### config.mk
export PLATFORM = asap7
export DESIGN_NAME = fetch_stage
export DESIGN_NICKNAME = d
export VERILOG_FILES = /design/src/rtl/fetch_stage.sv
export SDC_FILE = /design/constraint.sdc
export NUM_CORES = 1
export LEC_CHECK = 0
export BUFFER_PORTS_ARGS = -buffer_cell BUFx2_ASAP7_75t_R
export CORE_MARGIN = 1
export CORE_UTILIZATION = 30
export CORNER = TC
export CTS_CLUSTER_SIZE = 8
export DETAILED_ROUTE_END_ITERATION = 6
export PLACE_DENSITY = 0.51
export SLEW_MARGIN = 0
export SYNTH_ARGS = -nofsm -noshare
export SYNTH_HDL_FRONTEND = slang
export SYNTH_SLANG_ARGS = --single-unit
### constraint.sdc
# times in ps, capacitances in fF
create_clock -name clk -period 900 [get_ports clk]
set_input_delay 90 -clock clk [delete_from_list [all_inputs] [get_ports clk]]
set_output_delay 90 -clock clk [all_outputs]
set_load 3 [all_outputs]
### src/rtl/fetch_stage.sv
// fetch_stage: sequential PC generator with one-outstanding imem req/ack and a DEPTH-entry {pc, instr} FIFO to decode.
module fetch_stage #(
  parameter int ADDR_W = 32,
  parameter int DATA_W = 32,
  parameter logic [ADDR_W-1:0] RESET_PC = '0,
  parameter int DEPTH = 2
) (
  input  logic              clk,
  input  logic              rst,
  output logic              imem_req,
  output logic [ADDR_W-1:0] imem_addr,
  input  logic              imem_ack,
  input  logic [DATA_W-1:0] imem_rdata,
  input  logic              redirect_valid,
  input  logic [ADDR_W-1:0] redirect_pc,
  output logic              out_valid,
  input  logic              out_ready,
  output logic [ADDR_W-1:0] out_pc,
  output logic [DATA_W-1:0] out_instr
);
  localparam int PW = $clog2(DEPTH);
  localparam logic [PW:0] FULL = (PW+1)'(DEPTH);
  localparam logic [ADDR_W-1:0] INC = ADDR_W'(DATA_W/8);
  typedef enum logic [1:0] {IDLE, WAIT, DRAIN} state_t;
  state_t state;
  logic [ADDR_W-1:0] pc;
  logic [ADDR_W-1:0] pc_q [DEPTH];
  logic [DATA_W-1:0] instr_q [DEPTH];
  logic [PW-1:0] rd, wr;
  logic [PW:0] fill;
  logic push, pop;
  // DRAIN never pushes: its ack returns a word fetched before the last redirect.
  assign push = state == WAIT && imem_ack && !redirect_valid;
  assign pop = out_valid && out_ready && !redirect_valid;
  assign out_valid = fill != '0;
  assign out_pc = pc_q[rd];
  assign out_instr = instr_q[rd];
  always_ff @(posedge clk or posedge rst) begin
    if (rst) begin
      state <= IDLE;
      pc <= RESET_PC;
      imem_req <= 1'b0;
      imem_addr <= RESET_PC;
      rd <= '0;
      wr <= '0;
      fill <= '0;
      for (int i = 0; i < DEPTH; i++) begin
        pc_q[i] <= '0;
        instr_q[i] <= '0;
      end
    end else begin
      if (redirect_valid) begin
        rd <= '0;
        wr <= '0;
        fill <= '0;
        pc <= redirect_pc;
      end else begin
        if (push) begin
          pc_q[wr] <= imem_addr;
          instr_q[wr] <= imem_rdata;
          wr <= wr + 1'b1;
          pc <= pc + INC;
        end
        if (pop) rd <= rd + 1'b1;
        fill <= fill + {{PW{1'b0}}, push} - {{PW{1'b0}}, pop};
      end
      // A request is only issued from IDLE, so fill alone is the reserved count there.
      case (state)
        IDLE: if (!redirect_valid && fill < FULL) begin
          state <= WAIT;
          imem_req <= 1'b1;
          imem_addr <= pc;
        end
        WAIT, DRAIN: if (imem_ack) begin
          state <= IDLE;
          imem_req <= 1'b0;
        end else if (redirect_valid) state <= DRAIN;
        default: state <= IDLE;
      endcase
    end
  end
endmodule

Word-level counts from Yosys, hierarchy flattened
Index checks and enable logic that the tools add are counted.
- reductions and logical operators: 17
- multiplexer cells: 24
- $add $sub $neg: 5
- bitwise gates (word level): 3
- eq/ne operators: 5
- order comparisons: 4
- operators with widths (kind ; number):
    $mux 32 ; 9
    $bwmux 64 ; 2
    $add 32x3->32 const B ; 1
    $demux 32 s1 ; 1
    $mux 2 ; 4
    $reduce_bool 2->1 ; 4
    $logic_and 1x1->1 ; 6
    $mux 1 ; 6
    $reduce_and 2->1 ; 3
    $ge 2x2->1 const B ; 2
    $ne 2x2->1 const B ; 2
    $not 1->2 ; 2
    $pmux 2 s2 ; 1
    $ne 3x3->1 const B ; 1
    $reduce_and 3->1 ; 1
    $add 1x1->1 const B ; 2
    $add 2x1->2 ; 1
    $eq 2x1->1 const B ; 1
    $eq 2x2->1 const B ; 1
    $logic_not 2->1 ; 1
    $lt 2x1->1 const B ; 1
    $lt 2x2->1 const B ; 1
    $pmux 1 s2 ; 1
    $reduce_or 2->1 ; 1
    3 further kinds ; 3
- input bits: 69
- logic and storage cells: 69
- flip-flop bits (word level): 199
- output and inout port bits: 98

Logic depth before layout (Yosys ltp)
Gate-level depths: netlist of run 1.
- depth after elaboration: 6
- mapped depth: 8
- gate-level depth less buffers: 5

Worst setup path after synthesis of run 1
OpenSTA, ideal clock, no wires.
- path type: reg2reg
- start: reg pc[6]
- end: reg pc[22]
- buffers on the path: 1
- data required time: 880.9 ps
- arrival: 298.3 ps
- period minus slack after synthesis: 317.3 ps
- setup time: 19.1 ps
- stages on the path, launching flop included: 7
- slack: 582.7 ps
- cell sequence: DFFASRHQNx1 OR3x1 OR5x1 BUFx3 OR5x1 XOR2x2 AO21x1
- word-level cells in the longest chain between the ends: 3
- ends and longest elaborated chain (element ; RTL line ; text):
    start: declaration ; 26 ; logic [ADDR_W-1:0] pc;
    start signal: assignment ; 56 ; pc <= redirect_pc;
    start signal: assignment ; 62 ; pc <= pc + INC;
    $add 32x3->32 ; 62 ;
    $mux 32 ; 58 ; if (push) begin
    $mux 32 ; 52 ; if (redirect_valid) begin
Every way passes these cells. The select of a mux whose other input is x is not followed.
A chain may end at the register's enable or synchronous reset.

Worst setup path in the final report of run 1
- start: in redirect_valid
- end: reg imem_addr[11]
- word-level cells in the longest chain between the ends: 3
- ends and longest elaborated chain (element ; RTL line ; text):
    start: declaration ; 14 ; input logic redirect_valid,
    $logic_not 1->1 ; 69 ; IDLE: if (!redirect_valid && fill < FULL) begin
    $logic_and 1x1->1 ; 69 ;
    $reduce_and 2->1 (no line) ; - ;
    end signal: assignment ; 72 ; imem_addr <= pc;
    end: declaration ; 11 ; output logic [ADDR_W-1:0] imem_addr,
Every way passes these cells.

==> results of run 1 <==
## final cells by class
cell class	instances	area [µm²]
Clock buffer	22	6.17
Inverter	104	4.59
Tie cell	199	8.70
Timing Repair Buffer	173	12.9
Sequential cell	199	75.4
Tap cell	162	4.72
Clock inverter	9	0.787
Fill cell	2371	307
Multi-Input combinational cell	619	60.6
## metal layers
metal / GRT usage / share of wire / vias up
M7: 0 / 0 / -
M6: 0 / 0 / 0
M5: 0.0183 / 0.028 / 0
M4: 0.0293 / 0.076 / 109
M3: 0.124 / 0.46 / 417
M2: 0.162 / 0.43 / 5471
M1: - / - / 3622
## power groups by stage
stage | Combinational [W] | Sequential, W | Clock, W
final | 0.000384 | 0.000411 | 0.000256
after global routing | 0.000406 | 0.000416 | 0.000270
after CTS | 0.000390 | 0.000412 | 0.000262
after detailed placement | 0.000388 | 0.000417 | 0
after global placement | 0.000386 | 0.000417 | 0
after floorplan | 0.000303 | 0.000412 | 0
## cell families (layout without fill, tap and decap cells)
kind of cell | count (synthesis) | after routing
AOI/OAI and AO/OA | 269 | 269
xor gates and xnor gates | 28 | 28
buffers and inverters | 169 | 308
DFF | 199 | 199
other | 1 | 199
and+or+nand+nor | 322 | 322
## worst register-to-register path, stage delays in order, from the launching register on
cell                     delay [ps]
DFFASRHQNx1_ASAP7_75t_R          77
INVx1_ASAP7_75t_R                37
OR3x1_ASAP7_75t_R                66
OR3x1_ASAP7_75t_R                41
BUFx10_ASAP7_75t_R               33
NAND2x1_ASAP7_75t_R             147
OA21x2_ASAP7_75t_R               29
## sequential cells by signal, indices dropped and copies added (netlist names)
register,count
instr_q,64
pc_q,64
imem_addr,32
pc,32
fill,2
state,2
imem_req,1
rd,1
wr,1
## Yosys cell counts (all sizes together), types with 11 or more instances
cell type  count
XOR2          17
XNOR2         11
NAND2        201
AND2          24
INV          104
OR2           36
OR4           20
OA21         225
AO21          30
BUF           65
OR3           17
DFFASRHQN    199
OAI21         12
## per-stage QoR
step	hold WS (ps)	instances	instance area, µm²	power [W]
after global placement	69.5	1456	167	0.000803
after CTS	22.1	1487	174	0.00106
after global routing	21.1	1487	174	0.00109
after detailed placement	68.4	1456	167	0.000804
after floorplan	65.5	1186	154	0.000716
final	26.7	1487	174	0.00105
## path summary, 6_finish.rpt
kind,startpoint,to,slack [ps],cells past startpoint
setup reg to reg,state[1],instr_q[41],445,6
min in group asynchronous,rst,instr_q[56],31,2
max in group asynchronous,rst,pc_q[57],659,3
setup / recovery,redirect_valid,imem_addr[11],430,5
hold / removal,redirect_pc[10],pc[10],27,2
hold reg to reg,imem_addr[19],pc_q[19],64,2
==> flow_summary.yaml, run 1 <==
run_status:
  outcome: "complete, but fails checks"
  violations: "max-slew violations"
route:
  m4RoutedLength_um: 240
  wl_m2_um: 1370
  detailedRoute.firstIterationViolations: 214
  detail_route.wl_per_cell_um: 2.12
  detailedRoute.firstPassIterationCount: 6
  finalWirelength_um: 3160
  final_antenna_net_count: 0
  vias_per_cell: 6.47
  dr_wl_m3_um: 1460
  vias: 9619
  drc_errors: 0
global_routing:
  number_of_global_route_vias_before_repair: 8544
  grt_usage: 0.0674
  grt-ovfl-total: 0
  grt_pass1_wl_um: 4840
  largest_net_degree_at_the_start_of_global_routing: 129
sta:
  fin_worst_skew_ps: 8.60
  fin_crit_sh: 0.522
  setup-tns-final_ps: 0
  rsz0062_at_grt: "no"
  finalSetupViolations: 0
  clock.fmax_ghz: 2.13
  maxSlewHeadroom: -0.0213
  report.final.hold_viol_count: 0
  tightestPinTransition_ps: 327
  timing.final.max_slew_violations: 14
  final_critical_path_setup_slack_ps: 430
  period_minus_slack_ps: 470
pwr:
  power_frac_comb: 0.365
  switching_fraction_of_total_power: 0.329
  p_clk_frac: 0.244
  power_frac_seq: 0.391
  p_switching_w: 0.000346
  pwr_density_cell_nw_per_um2: 6050
  leakage_power_of_the_design_nw: 118
  intPower_w: 0.000705
  power.ir.vdd_worst_v: 0.00343
cts:
  clock_path_buffers: 2
  postCtsHoldBufs: 0
  cts_setup_buffers: 0
  cts-buffers-inserted: 17
  worstSkewPairLatency_ps: 84
  cts.sinks: 199
  clock_tree_from_tritoncts: "done"
  cts.clk_slew.worst_paths_ps: 14
  root_buffer: "BUFx8_ASAP7_75t_R"
  htreeDepth: 4
  cts_repair_resize_count: 0
logic_synthesis:
  synthCells: 988
  synth_warnings: 1
  post_synth_instance_area_um2: 145
  share_of_synthesized_cell_area_in_full_adder_half_adder_and_majority_cells: 0
  postSynthAreaPerCell_um2: 0.147
  synth-compound-area-share: 0.188
  synth_area_leaders: "DFFASRHQNx1_ASAP7_75t_R, OA21x2_ASAP7_75t_R, NAND2x1_ASAP7_75t_R, INVx1_ASAP7_75t_R, BUFx2_ASAP7_75t_R"
  netlist.area_leader.share: 0.519
  combinational_family_with_the_most_area_after_synthesis: "simple AND/OR/NAND/NOR gates"
  yosys.area.top_type: "DFFASRHQNx1_ASAP7_75t_R"
  sequential_share_of_the_synthesized_area: 0.519
  synth.ff_latch_count: 199
  xor_xnor_portion_of_the_synthesized_cell_area: 0.0310
  synthArstFlopShare: 1.00
  synthFlopType: "DFFASRHQNx1_ASAP7_75t_R"
  count_of_cell_types_in_the_netlist: 21
  synth_simple_gate_area_share: 0.198
critical_path:
  worstSetupPathType: "in -> reg"
  worst_setup_path_end_kind: "flop"
  crit_required_ps: 955
  cp_slowest_cell: "INVx1_ASAP7_75t_R"
  worst_path_largest_cell_delay_ps: 145
  critical_path_fanout_max: 64
  path_cells: "BUFx2 -> INVx1 -> AND4x1 -> BUFx3 -> OA21x2"
  worstPathArrival_ps: 525
  crit_family: "buffers and inverters"
  worstSetupStartpointType: "input port"
  cp_num_buf_inv: 3
die:
  die_width_um: 24.0
  die_area_um2: 577
  die_height_um: 24.0
  core_um2: 481
  row_count: 81
  io_pins: 167
  start_util: 0.303
job:
  drv_cap: 0
place:
  dpl.hpwl_um: 2130
  placement.io_buffers: 166
  pre_cts_slack_ps: 354
  globalplace.congestion: 0.519
finish:
  design.final.nets: 1382
  layout-drive-gt1-share: 0.390
  layout_common_cells: "OA21x2_ASAP7_75t_R, NAND2x1_ASAP7_75t_R, DFFASRHQNx1_ASAP7_75t_R, TIEHIx1_ASAP7_75t_R, BUFx2_ASAP7_75t_R"
  final_util: 0.362
  most_common_cell_after_layout_fill_and_taps_aside: "OA21x2_ASAP7_75t_R"
  antenna_cells_inserted: 0
  area_growth_pct: 19.6
min_path:
  hold_path_class: "in -> reg"
(Power assumes the default switching activity.)
==> inputs of run 2 (changes only) <==
Settings changed: PLACE_DENSITY 0.51 to 0.53.
Clock period 900 ps to 380 ps, I/O delays scaled along.
==> run 2 against run 1 <==
- the flow now finishes without violations
- die area unchanged
- register-to-register slack got worse by 410 ps
- combinational power is 150% higher
- critical path depth unchanged
- clock power is 140% higher
- utilization up 2.7 points
- clock skew rose by 7.6 ps
- first-iteration DRC count is 17% lower
- non-clock buffer count rose by 166
- wire length up 6.1%
- design area rose by 7.5%
- critical endpoint is now out_pc[16]
- largest cell class unchanged
- largest power group unchanged
==> flow_summary.yaml, run 2 (synthesis results as in run 1) <==
cts:
  cts.sinks: 199
  cts.clk_slew.worst_paths_ps: 14
  clock_path_buffers: 2
  root_buffer: "BUFx8_ASAP7_75t_R"
  clock_tree_from_tritoncts: "done"
  cts_repair_resize_count: 0
  worstSkewPairLatency_ps: 90
  htreeDepth: 4
  cts-buffers-inserted: 17
route:
  vias_per_cell: 6.29
  wl_m2_um: 1440
  drc_errors: 0
  detail_route.wl_per_cell_um: 2.02
  routed.top_layer: "M5"
  final_antenna_net_count: 0
  dr_wl_m3_um: 1560
  detailedRoute.firstPassIterationCount: 3
  vias: 10397
  m4RoutedLength_um: 231
  finalWirelength_um: 3350
  detailedRoute.firstIterationViolations: 177
die:
  start_util: 0.303
  die_height_um: 24.0
  die_width_um: 24.0
  io_pins: 167
  core_um2: 481
  die_area_um2: 577
  row_count: 81
sta:
  fin_crit_sh: 0.910
  final_critical_path_setup_slack_ps: 34.2
  hold_ws_ps: 3.63
  clock.fmax_ghz: 2.89
  setup-tns-final_ps: 0
  fin_worst_skew_ps: 16.2
  rsz0062_at_grt: "no"
  maxSlewHeadroom: 0.549
  period_minus_slack_ps: 346
  tightestPinTransition_ps: 144
  timing.final.max_slew_violations: 0
  finalSetupViolations: 0
  report.final.hold_viol_count: 0
global_routing:
  number_of_global_route_vias_before_repair: 9341
  grt-ovfl-total: 0
  grt_usage: 0.0718
  largest_net_degree_at_the_start_of_global_routing: 65
  grt_pass1_wl_um: 5190
finish:
  area_growth_pct: 28.6
  layout_common_cells: "BUFx2_ASAP7_75t_R, OA21x2_ASAP7_75t_R, NAND2x1_ASAP7_75t_R, DFFASRHQNx1_ASAP7_75t_R, TIEHIx1_ASAP7_75t_R"
  layout-drive-gt1-share: 0.458
  design.final.nets: 1548
  final_util: 0.389
  most_common_cell_after_layout_fill_and_taps_aside: "BUFx2_ASAP7_75t_R"
  antenna_cells_inserted: 0
  reg_top3: "instr_q (64), pc_q (64)"
min_path:
  hold_path_class: "in -> reg"
critical_path:
  worstSetupStartpointType: "flop"
  path_cells: "BUFx6f -> BUFx3 -> NAND2x1 -> OA21x2 -> BUFx2"
  critical_path_fanout_max: 28
  cp_num_buf_inv: 3
  worstSetupPathType: "reg -> out"
  worstPathArrival_ps: 308
  cp_slowest_cell: "DFFASRHQNx1_ASAP7_75t_R"
  crit_required_ps: 342
  crit_family: "buffers and inverters"
  worst_setup_path_end_kind: "primary output"
  worst_path_largest_cell_delay_ps: 64
pwr:
  pwr_density_cell_nw_per_um2: 13500
  leakage_power_of_the_design_nw: 133
  power.ir.vdd_worst_v: 0.00733
  finalPower_w: 0.00253
run_status:
  outcome: "complete, no violations"
job:
  drv_cap: 0
place:
  globalplace.congestion: 0.528
  pre_cts_slack_ps: 48.3
  placement.io_buffers: 166
  dpl.hpwl_um: 2320
==> run 2: final timing paths <==
path	startpoint	end	slack (ps)	cells after the start
worst max register to register	pc[5]	pc[22]	37	5
worst min-delay path	redirect_pc[29]	pc[29]	4	5
max in group asynchronous	rst	imem_addr[5]	237	5
min in group asynchronous	rst	pc[26]	6	4
worst max-delay path	rd	out_pc[16]	34	5
worst min register to register	imem_addr[25]	pc_q[25]	63	2
==> run 2: through the flow <==
| stage | instance area, µm² | std cells |
|---|---|---|
| 6_report | 187 | 1654 |
| 3_3_place_gp | 170 | 1481 |
| 4_1_cts | 185 | 1632 |
| 3_5_place_dp | 170 | 1481 |
| 5_1_grt | 187 | 1654 |
| 2_1_floorplan | 154 | 1186 |
==> run 2: repair_timing <==
action	CTS	global route
setup endpoints to repair	14	0
hold endpoints to repair	154	23
setup buffers	4	0
hold buffers	115	22
==> run 2: power by group <==
part	internal [W]	leakage [nW]	switching, W
Combinational	0.000497	87.0	0.000452
Sequential	0.000848	35.5	0.000123
Clock	0.000356	10.6	0.000257
==> run 2: metal layers <==
layer | vias to the layer above | track usage
M1 | 3955 | -
M2 | 5856 | 0.173
M3 | 473 | 0.133
M4 | 113 | 0.0266
M5 | 0 | 0.0220
M6 | 0 | 0
M7 | - | 0
==> run 2: final cells by class <==
type	count	area, µm²
Fill cell	2410	294
Tap cell	162	4.72
Inverter	104	4.61
Clock buffer	24	6.28
Sequential cell	199	75.4
Multi-Input combinational cell	619	60.6
Clock inverter	8	0.758
Timing Repair Buffer	339	25.9
Tie cell	199	8.70
==> run 2: worst reg2reg max path, delay by kind of cell (launching register included) <==
kind	cells	stage delay, ps
AOI/OAI and AO/OA	1	18
xor gates and xnor gates	1	35
and+or+nand+nor	3	193
DFF	1	72
==> inputs of run 3 (changes only) <==
Settings changed: BUFFER_PORTS_ARGS -buffer_cell BUFx2_ASAP7_75t_R to -buffer_cell BUFx3_ASAP7_75t_R.
==> run 3 against run 2 <==
- combinational power grew 4.7%
- sequential power is essentially flat
- register-to-register slack lost 26 ps
- sequential share of layout area shrank 0.072 points
- global-route usage shrank 0.088 points
- non-clock buffer count shrank 29
- critical path depth is the same
- count of clock-buffer cells in the layout grew 3
- clock power is essentially flat
- worst setup slack lost 23 ps
- sequential cell count is the same
- critical path type is now reg -> reg
- critical endpoint is now instr_q[47]
- highest routed layer unchanged
==> flow_summary.yaml, run 3 (synthesis results as in run 1) <==
cts:
  htreeDepth: 4
  root_buffer: "BUFx8_ASAP7_75t_R"
  worstSkewPairLatency_ps: 82
  cts-buffers-inserted: 17
  cts_setup_buffers: 0
  cts.clk_slew.worst_paths_ps: 15
  clock_path_buffers: 2
  cts.sinks: 199
  clock_tree_from_tritoncts: "done"
global_routing:
  number_of_global_route_vias_before_repair: 9136
  grt_pass1_wl_um: 5120
  grt_usage: 0.0709
  largest_net_degree_at_the_start_of_global_routing: 81
  grt-ovfl-total: 0
critical_path:
  worstPathArrival_ps: 428
  crit_path_start: "state[0]"
  crit-reg2reg-launch: "state[0]"
  crit_required_ps: 439
  critical_path_fanout_max: 72
  worstSetupStartpointType: "flop"
  worst_setup_path_end_kind: "flop"
  worstSetupPathType: "reg -> reg"
die:
  die_area_um2: 577
  die_height_um: 24.0
  core_um2: 481
  io_pins: 167
  row_count: 81
  start_util: 0.303
  die_width_um: 24.0
route:
  detailedRoute.firstPassIterationCount: 3
  detail_route.wl_per_cell_um: 2.02
  detailedRoute.firstIterationViolations: 160
  final_antenna_net_count: 0
  finalWirelength_um: 3280
  m4RoutedLength_um: 216
  drc_errors: 0
  vias_per_cell: 6.26
  vias: 10177
  wl_m2_um: 1440
  dr_wl_m3_um: 1530
min_path:
  hold_path_class: "in -> reg"
  hold_path_startpoint: "redirect_pc[25]"
sta:
  setup-tns-final_ps: 0
  maxSlewHeadroom: 0.430
  report.final.hold_viol_count: 0
  timing.final.max_slew_violations: 0
  period_minus_slack_ps: 369
  fin_crit_sh: 0.972
  fin_worst_skew_ps: 7.84
  finalSetupViolations: 0
  hold_ws_ps: 6.83
  rsz0062_at_grt: "no"
  tightestPinTransition_ps: 182
  clock.fmax_ghz: 2.71
finish:
  post-route-cell-area_um2: 187
  antenna_cells_inserted: 0
  final_util: 0.390
  layout_common_cells: "OA21x2_ASAP7_75t_R, NAND2x1_ASAP7_75t_R, DFFASRHQNx1_ASAP7_75t_R, TIEHIx1_ASAP7_75t_R, BUFx3_ASAP7_75t_R"
  most_common_cell_after_layout_fill_and_taps_aside: "OA21x2_ASAP7_75t_R"
  layout-drive-gt1-share: 0.448
  area_growth_pct: 28.8
  fin_cells: 1625
  design.final.nets: 1519
  reg_top3: "instr_q (64), pc_q (64)"
job:
  drv_cap: 0
pwr:
  p_switching_w: 0.000822
  intPower_w: 0.00175
  leakage_power_of_the_design_nw: 136
  p_clk_frac: 0.237
  pwr_density_cell_nw_per_um2: 13700
  switching_fraction_of_total_power: 0.319
  power_frac_seq: 0.376
  power.ir.vdd_worst_v: 0.00665
  power_frac_comb: 0.387
run_status:
  outcome: "complete, no violations"
place:
  placedInstanceArea_um2: 172
  placement.io_buffers: 166
  dpl.hpwl_um: 2220
  post-place-cells: 1473
  globalplace.congestion: 0.518
-- run 3: changes by cell type in the layout (fill, tap and decap cells not counted) --
| cell | delta |
|---|---|
| INVx2_ASAP7_75t_R | +1 |
| INVx6_ASAP7_75t_R | -2 |
| INVx3_ASAP7_75t_R | +1 |
| BUFx24_ASAP7_75t_R | +1 |
| BUFx2_ASAP7_75t_R | -181 |
| BUFx4_ASAP7_75t_R | +1 |
| INVx5_ASAP7_75t_R | -1 |
| INVx1_ASAP7_75t_R | -1 |
| INVx4_ASAP7_75t_R | -1 |
| BUFx10_ASAP7_75t_R | +2 |
| BUFx3_ASAP7_75t_R | +156 |
| BUFx6f_ASAP7_75t_R | -5 |
-- run 3: per-stage QoR --
step	setup slack [ps]	total power, W
6_report	10.8	0.00257
2_1_floorplan	62.7	0.00169
5_1_grt	2.10	0.00267
3_3_place_gp	53.8	0.00196
3_5_place_dp	52.5	0.00196
4_1_cts	22.7	0.00260
-- run 3: critical path: stages, from the launching register on --
cell and delay, ps:
DFFASRHQNx1_ASAP7_75t_R 96, OR3x1_ASAP7_75t_R 49, OR3x1_ASAP7_75t_R 44, BUFx24_ASAP7_75t_R 36, NAND2x1_ASAP7_75t_R 37, OA21x2_ASAP7_75t_R 27
-- run 3: routing by layer --
metal  part of all wire  vias up  GRT usage
M7                    0        -          0
M3                 0.47      410      0.131
M4                0.066      111     0.0263
M5                0.028        0     0.0197
M6                    0        0          0
M2                 0.44     5759      0.173
M1                    -     3897          -
-- run 3: cell type report --
class                      instances  area, µm²
sequential                       199       75.4
fill                            2433        293
inverter                         104       4.62
tap                              162       4.72
tie                              199       8.70
clock buffer                      27       6.63
timing repair buffer             310       26.3
multi-input combinational        619       60.6
clock inverter                     5      0.408
-- run 3: path summary, 6_finish.rpt --
kind | slack (ps) | depth (start not counted) | end
hold / removal | 7 | 4 | pc[25]
hold reg to reg | 62 | 2 | pc_q[29]
setup reg to reg | 11 | 5 | instr_q[47]
max in group asynchronous | 211 | 6 | instr_q[21]
min in group asynchronous | 22 | 5 | pc[27]
setup / recovery | 11 | 5 | instr_q[47]
-- run 3: power groups by stage --
stage               logic, W  registers, W  clock network, W
floorplan           0.000718      0.000973                 0
global placement    0.000977      0.000981                 0
detailed placement  0.000981      0.000981                 0
CTS                  0.00101      0.000970          0.000625
global route         0.00105      0.000980          0.000646
finish              0.000995      0.000968          0.000611
-- run 3: what timing repair did --
action / in CTS / in global routing
setup endpoints to repair: 0 / 10
gates resized for setup: 0 / 2
hold endpoints to repair: 164 / 2
hold buffers: 118 / 2
